$ cat config.mk
export PLATFORM = ihp-sg13g2
export DESIGN_NAME = regfile_sb
export DESIGN_NICKNAME = d
export VERILOG_FILES = /design/src/rtl/regfile_sb.sv
export SDC_FILE = /design/constraint.sdc
export NUM_CORES = 2
export LEC_CHECK = 0
export ABC_AREA = 1
export BUFFER_PORTS_ARGS = -buffer_cell sg13g2_buf_1
export CAP_MARGIN = 20
export CORE_MARGIN = 30
export CORE_UTILIZATION = 56
export DETAILED_ROUTE_END_ITERATION = 10
export PLACE_DENSITY = 0.89
export SETUP_SLACK_MARGIN = 0.15
export SYNTH_ARGS = -nofsm -noshare
export SYNTH_HDL_FRONTEND = slang
export SYNTH_SLANG_ARGS = --single-unit
$ cat constraint.sdc
create_clock -name iClk -period 3.2 [get_ports iClk]
set_input_delay 0.96 -clock iClk [delete_from_list [all_inputs] [get_ports iClk]]
set_output_delay 0.96 -clock iClk [all_outputs]
set_load 0.02 [all_outputs]
$ cat src/rtl/regfile_sb.sv
// regfile_sb: parametrised 2R/1W integer register file
// with a per-register pending-write scoreboard for hazard stalls.
module regfile_sb #(
   parameter int DATA_W   = 32,
   parameter int NUM_REGS = 32,
   parameter int ADDR_W   = 5,
   parameter int ZERO_REG = 1,
   parameter int BYPASS   = 1
) (
   input  logic              iClk,
   input  logic              iRstN,
   input  logic              iWriteEn,
   input  logic [ADDR_W-1:0] iRdAddr,
   input  logic [DATA_W-1:0] iWriteData,
   input  logic [ADDR_W-1:0] iRs1Addr,
   input  logic [ADDR_W-1:0] iRs2Addr,
   output logic [DATA_W-1:0] oRs1Data,
   output logic [DATA_W-1:0] oRs2Data,
   input  logic              iIssueEn,
   input  logic [ADDR_W-1:0] iIssueRd,
   input  logic              iFlush,
   output logic              oRs1Busy,
   output logic              oRs2Busy,
   output logic              oRdBusy,
   output logic [ADDR_W:0]   oPendingCnt
);

   logic [DATA_W-1:0]   regs [NUM_REGS];
   logic [NUM_REGS-1:0] pend;
   logic [NUM_REGS-1:0] pend_nxt;
   logic [ADDR_W:0]     cnt_nxt;
   logic                wr_ok;
   logic                iss_ok;

   // x0 is never stored to or marked pending when hardwired
   always_comb begin
      wr_ok  = iWriteEn;
      iss_ok = iIssueEn;
      if (ZERO_REG != 0 && iRdAddr == '0)
         wr_ok = 1'b0;
      if (ZERO_REG != 0 && iIssueRd == '0)
         iss_ok = 1'b0;
   end

   // register array write port
   always_ff @(posedge iClk or negedge iRstN) begin
      if (!iRstN) begin
         for (int i = 0; i < NUM_REGS; i++)
            regs[i] <= '0;
      end else if (wr_ok) begin
         regs[iRdAddr] <= iWriteData;
      end
   end

   // scoreboard next state: flush, then clear on write, set on issue wins
   always_comb begin
      pend_nxt = pend;
      if (iFlush) begin
         pend_nxt = '0;
      end else begin
         if (iWriteEn)
            pend_nxt[iRdAddr] = 1'b0;
         if (iss_ok)
            pend_nxt[iIssueRd] = 1'b1;
      end
   end

   // population count of the next scoreboard
   always_comb begin
      cnt_nxt = '0;
      for (int i = 0; i < NUM_REGS; i++)
         cnt_nxt = cnt_nxt + {{ADDR_W{1'b0}}, pend_nxt[i]};
   end

   // scoreboard and count registers
   always_ff @(posedge iClk or negedge iRstN) begin
      if (!iRstN) begin
         pend        <= '0;
         oPendingCnt <= '0;
      end else begin
         pend        <= pend_nxt;
         oPendingCnt <= cnt_nxt;
      end
   end

   // read ports: zero register, then same-cycle bypass, then array
   always_comb begin
      oRs1Data = regs[iRs1Addr];
      oRs2Data = regs[iRs2Addr];
      if (BYPASS != 0 && iWriteEn && iRdAddr == iRs1Addr)
         oRs1Data = iWriteData;
      if (BYPASS != 0 && iWriteEn && iRdAddr == iRs2Addr)
         oRs2Data = iWriteData;
      if (ZERO_REG != 0 && iRs1Addr == '0)
         oRs1Data = '0;
      if (ZERO_REG != 0 && iRs2Addr == '0)
         oRs2Data = '0;
   end

   // busy flags with the same zero and bypass masking as the data
   always_comb begin
      oRs1Busy = pend[iRs1Addr];
      oRs2Busy = pend[iRs2Addr];
      oRdBusy  = pend[iIssueRd];
      if (BYPASS != 0 && iWriteEn && iRdAddr == iRs1Addr)
         oRs1Busy = 1'b0;
      if (BYPASS != 0 && iWriteEn && iRdAddr == iRs2Addr)
         oRs2Busy = 1'b0;
      if (BYPASS != 0 && iWriteEn && iRdAddr == iIssueRd)
         oRdBusy = 1'b0;
      if (ZERO_REG != 0 && iRs1Addr == '0)
         oRs1Busy = 1'b0;
      if (ZERO_REG != 0 && iRs2Addr == '0)
         oRs2Busy = 1'b0;
      if (ZERO_REG != 0 && iIssueRd == '0)
         oRdBusy = 1'b0;
   end

endmodule
## Yosys cells after proc, flatten, opt, wreduce, memory -nomap -nowiden

Index checks and enable logic that the tools add are counted.

| operators by class | value |
|---|---|
| $add $sub $neg | 31 |
| magnitude comparators | 10 |
| eq/ne operators | 3 |
| mux-type cells | 35 |
| bitwise logic cells | 6 |
| reduce and logical (&&, ||, !) cells | 10 |

Operators with widths:

| operator | number |
|---|---|
| 1024-bit bitwise mux | 1 |
| 32-bit 2-to-1 mux | 13 |
| 32-bit binary-select mux with 5-bit select | 2 |
| 32-bit demux with 5-bit select | 1 |
| 6-bit by 1-bit adder with 6-bit output | 26 |
| 32-bit bitwise AND | 1 |
| 32-bit inverter | 1 |
| 32-bit bitwise OR | 1 |
| 5-bit by 6-bit < comparator with 1-bit output (second input constant) | 4 |
| 5-bit zero test | 4 |
| 6-bit greater-or-equal comparator (second input constant) | 3 |
| 5-bit inverter with 6-bit output | 3 |
| 1-bit binary-select mux with 5-bit select | 3 |
| 5-bit equality test | 3 |
| 1-bit 2-to-1 mux | 13 |
| 1-bit demux with 5-bit select | 2 |
| 5-bit by 1-bit greater-or-equal comparator with 1-bit output (second input constant) | 2 |
| 5-bit by 1-bit adder with 6-bit output | 1 |
| 1-bit logical AND | 6 |
| 6-bit by 1-bit < comparator with 1-bit output (second input constant) | 1 |
| 4-bit by 1-bit adder with 5-bit output | 1 |
| 3-bit by 1-bit adder with 4-bit output | 1 |
| 2-bit by 1-bit adder with 3-bit output | 1 |
| 1-bit by 1-bit adder with 2-bit output | 1 |

| word-level totals | value |
|---|---|
| register bits | 1062 |
| input port bits | 57 |
| output and inout bits | 73 |
| logic and storage cells | 129 |

## Longest topological paths before layout

| logic depth | value |
|---|---|
| depth in word-level cells | 42 |
| gate-level depth with buffers | 35 |
| depth with buffers taken out | 33 |

## Least setup slack after synthesis

OpenSTA, ideal clock, no wires.

| timing | value |
|---|---|
| path kind | input -> output |
| start point | input port iRs1Addr[2] |
| end point | output port oRs1Data[3] |
| data arrival time | 2435 ps |
| data required time | 2240 ps |
| path slack | -195 ps |
| stages | 12 |
| buffers on the path | 6 |
| path through | buf_1 -> inv_1 -> buf_1 -> nor2_1 -> buf_1 -> buf_1 -> buf_1 -> buf_1 -> a21oi_1 -> a221oi_1 -> nand2_1 -> a221oi_1 |

| on the way | value |
|---|---|
| cells in the longest elaborated chain, start to end | 6 |
| elaborated cells on any way between the ends | 9 |
| those cells by class | eq/ne: 1; mux: 5; bitwise: 1; reduce/logical: 2 |

Ends and longest elaborated chain:

| what | RTL line | text |
|---|---|---|
| start, declared | 15 | `input logic [ADDR_W-1:0] iRs1Addr,` |
| 5-bit inverter with 6-bit output (not written as such) | 88 | `oRs1Data = regs[iRs1Addr];` |
| 32-bit binary-select mux with 5-bit select | 88 |  |
| 32-bit 2-to-1 mux (not written as such) (2 in series) | 88 |  |
| 32-bit 2-to-1 mux | 90 | `if (BYPASS != 0 && iWriteEn && iRdAddr == iRs1Addr)` |
| 32-bit 2-to-1 mux (*) | 94 | `if (ZERO_REG != 0 && iRs1Addr == '0)` |
| end, declared | 17 | `output logic [DATA_W-1:0] oRs1Data,` |

Mark *: on every way between the ends. The rest lies on a longest branch, timed or not. The select of a mux whose other input is x is not followed.

## Final worst setup path

| timing | value |
|---|---|
| start point | input port iRs1Addr[2] |
| end point | output port oRs1Data[18] |

The elaborated chain is that of the path after synthesis.

==> impl_metrics.csv <==
group,metric,value,unit
finish,drive_gt1_frac,0.176,
finish,multi_input_area,50100,µm²
routing,drc,0,
global_route,grt_max_degree,17,
global_route,grt_pass1_vias,73500,
status,outcome,"complete, but fails checks",
routing,wl,523,mm
synthesis,synth_most_common_cell,"o21ai_1",
timing,max_freq,259,MHz
synthesis,synth_ff_type,"dfrbpq_1",
finish,nFillCells,5771,
clocking,cts_root_buffer,"buf_16",
power_and_ir_drop,vdd_drop_max,0.0130,V
finish,regArea,50500,µm²
timing,slew_violations,0,
worst_hold_path,hold_class,"reg -> reg",
critical_path,path_buf_inv,8,
timing,slew-limit-headroom,0.808,
critical_path,crit_type,"in -> out",
die,die_w,496,µm
critical_path,cp.required,2.24,ns
timing,rsz0062_at_grt,"yes",
synthesis,synth_cell_types,37,
clocking,cts_buffers,178,
synthesis,ys_top_cells_by_count,"1668 x o21ai_1, 1418 x nand2_1, 1030 x dfrbpq_1",
synthesis,synthesis.nets,7679,
finish,final_area,141000,µm²
power_and_ir_drop,leakage,4800,nW
synthesis,synth.avg_cell_area,14.0,µm²
clocking,cts.clk_slew.worst_paths,0.02,ns
critical_path,cp_max_fo,8,
finish,final_cells,9218,
routing,wl_per_cell,56.8,µm
critical_path,crit_path_end_kind,"output pin",
die,core_area,189000,µm²
global_route,overflow,0,
critical_path,slowest_stage,"a221oi_1",
timing,drv_fanout,1,
place,io_buffers,129,
place,placed_cell_area,120000,µm²
clocking,htree_levels,5,
critical_path,path_delay_family,"buffers and inverters",
die,dieHeight,496,µm
critical_path,worstPathArrival,2.90,ns
synthesis,synth_area_leader_cell,"dfrbpq_1",
timing,finalHoldViolations,0,
routing,postRouteAntennaNets,0,
routing,firstDrtPassIters,11,
die,dieArea,246000,µm²
routing,via_per_inst,9.67,
clocking,hold_buffers,0,
clocking,clock-sinks,1030,
die,num_rows,115,
status,violations,"fanout limit, setup timing",
global_route,groute.usage.overall,0.228,
finish,area_delta_synth_final,32.0,%
timing,finalCritPeriodShare,1.21,
synthesis,synth_warnings,1,
finish,fin_nets,9275,
synthesis,synth_top_area_frac,0.473,
timing,min_period,3.86,ns
synthesis,ys_seq_elements,1030,
die,start_util,0.563,
synthesis,synth_cells,7622,
global_route,grt_pass1_wl,635,mm
synthesis,yosysSeqAreaShare,0.473,
timing,setup_ws,-0.659,ns
die,tap_cells,0,
routing,via_count,89100,
synthesis,netlist_area,107000,µm²
clocking,clockBufferDepth,4,
timing,skew,0.0134,ns
clocking,clk_latency,0.43,ns
critical_path,slowest_delay,0.31,ns
critical_path,cp-start-kind,"primary input",
synthesis,synth.area.top_cells,"dfrbpq_1 47%, o21ai_1 14%, nand2_1 9.7%, a21oi_1 6.5%, buf_1 5.1%",
run,drv_cap,0,
timing,worst_pin_slew,0.481,ns
place,dp_cells,8743,
global_route,antenna_found_initial,0,
finish,diodes,0,
clocking,cts_tree,"done",
power_and_ir_drop,power_density,301,nW/µm²
die,ios,130,
place,gp_congestion,0.611,
critical_path,crit_chain,"buf_16 > buf_16 > nor2_2 > buf_8 > buf_16 > buf_8 > buf_2 > a22oi_1 > o21ai_1 > a221oi_1 > a221oi_1 > buf_2 > a21oi_1 > nor2_1 > buf_2",
place,dpl.hpwl,261,mm
timing,finalSetupViolCount,76,
routing,drtIter0Drc,18000,
finish,final_util,0.743,
-- registers in the layout, summed over array words and instances, names as in the netlist --
name         flops
oPendingCnt      6
regs           992
pend            32
-- report_power, final --
part | switching [mW] | total [mW] | internal (mW)
combinational | 4.54 | 7.12 | 2.58
clock | 4.88 | 13.0 | 8.16
sequential | 1.76 | 22.2 | 20.4
total | 11.2 | 42.4 | 31.2
-- routing by layer --
metal   wire, µm  GRT usage
Metal5     28100     0.0150
Metal2    160000      0.484
Metal4    161000      0.132
Metal3    175000      0.308
-- worst min-delay path: cells and delay by family, from the launching register on --
family,cells,cell delay [ns]
flip-flops,1,0.17
AO/OA/AOI/OAI,1,0.04
AND/OR/NAND/NOR,1,0.04
-- logic make-up (layout without fill, tap and decap cells) --
kind of cell,count (synthesis),in the layout,share of synthesized area
AO/OA/AOI/OAI,2836,2836,0.255
XOR/XNOR,34,34,0.00463
buffers and inverters,1205,2801,0.0772
flip-flops,1030,1030,0.473
multiplexers,14,14,0.00238
AND/OR/NAND/NOR,2503,2503,0.188
-- layout by cell type, fill, tap and decap left out, types with 96 or more instances in the layout --
cell type / instances
o21ai_1: 1668
nand2_1: 1350
buf_1: 1232
dfrbpq_1: 1030
a21oi_1: 581
inv_1: 398
buf_8: 358
nand3_1: 357
buf_16: 347
buf_2: 308
nor2_1: 199
a21oi_2: 197
nand2b_1: 194
a22oi_1: 176
a221oi_1: 157
buf_4: 118
nand2_2: 96
-- path summary, 6_finish.rpt --
kind	from	end	slack (ns)	cells after the start
worst max-delay path	iRs1Addr[2]	oRs1Data[18]	-0.66	15
worst min-delay path	regs[640]$_DFFE_PN0P_	regs[640]$_DFFE_PN0P_	0.29	2
worst max register to register	pend[0]$_DFF_PN0_	oPendingCnt[4]$_DFF_PN0_	0.07	27
worst min register to register	regs[640]$_DFFE_PN0P_	regs[640]$_DFFE_PN0P_	0.29	2
max in group asynchronous	iRstN	regs[856]$_DFFE_PN0P_	1.19	5
min in group asynchronous	iRstN	regs[571]$_DFFE_PN0P_	1.13	2
-- layout make-up --
type,instances,share of cell area
clock buffer,179,0.0577
clock inverter,1,0.0000516
inverter,437,0.0182
sequential,1030,0.358
timing repair buffer,2184,0.210
multi-input combinational,5387,0.356
-- metrics by stage --
step | setup WS (ns) | hold WS (ns) | TNS (ns) | total power [mW]
6_report | -0.659 | 0.293 | -26.81 | 42.4
5_1_grt | -0.603 | 0.302 | -25.95 | 42.4
4_1_cts | -0.338 | 0.288 | -8.17 | 39.4
3_5_place_dp | -0.688 | 0.281 | -32.15 | 26.5
3_3_place_gp | -0.664 | 0.277 | -29.17 | 26.1
2_1_floorplan | -0.0414 | 0.268 | -0.0537 | 24.2
-- timing repair --
item / CTS / global route
setup buffers: 184 / 111
pin swaps: 320 / 352
gates resized for setup: 796 / 468
setup endpoints to repair: 71 / 96
Power figures use the tool's default switching activity.
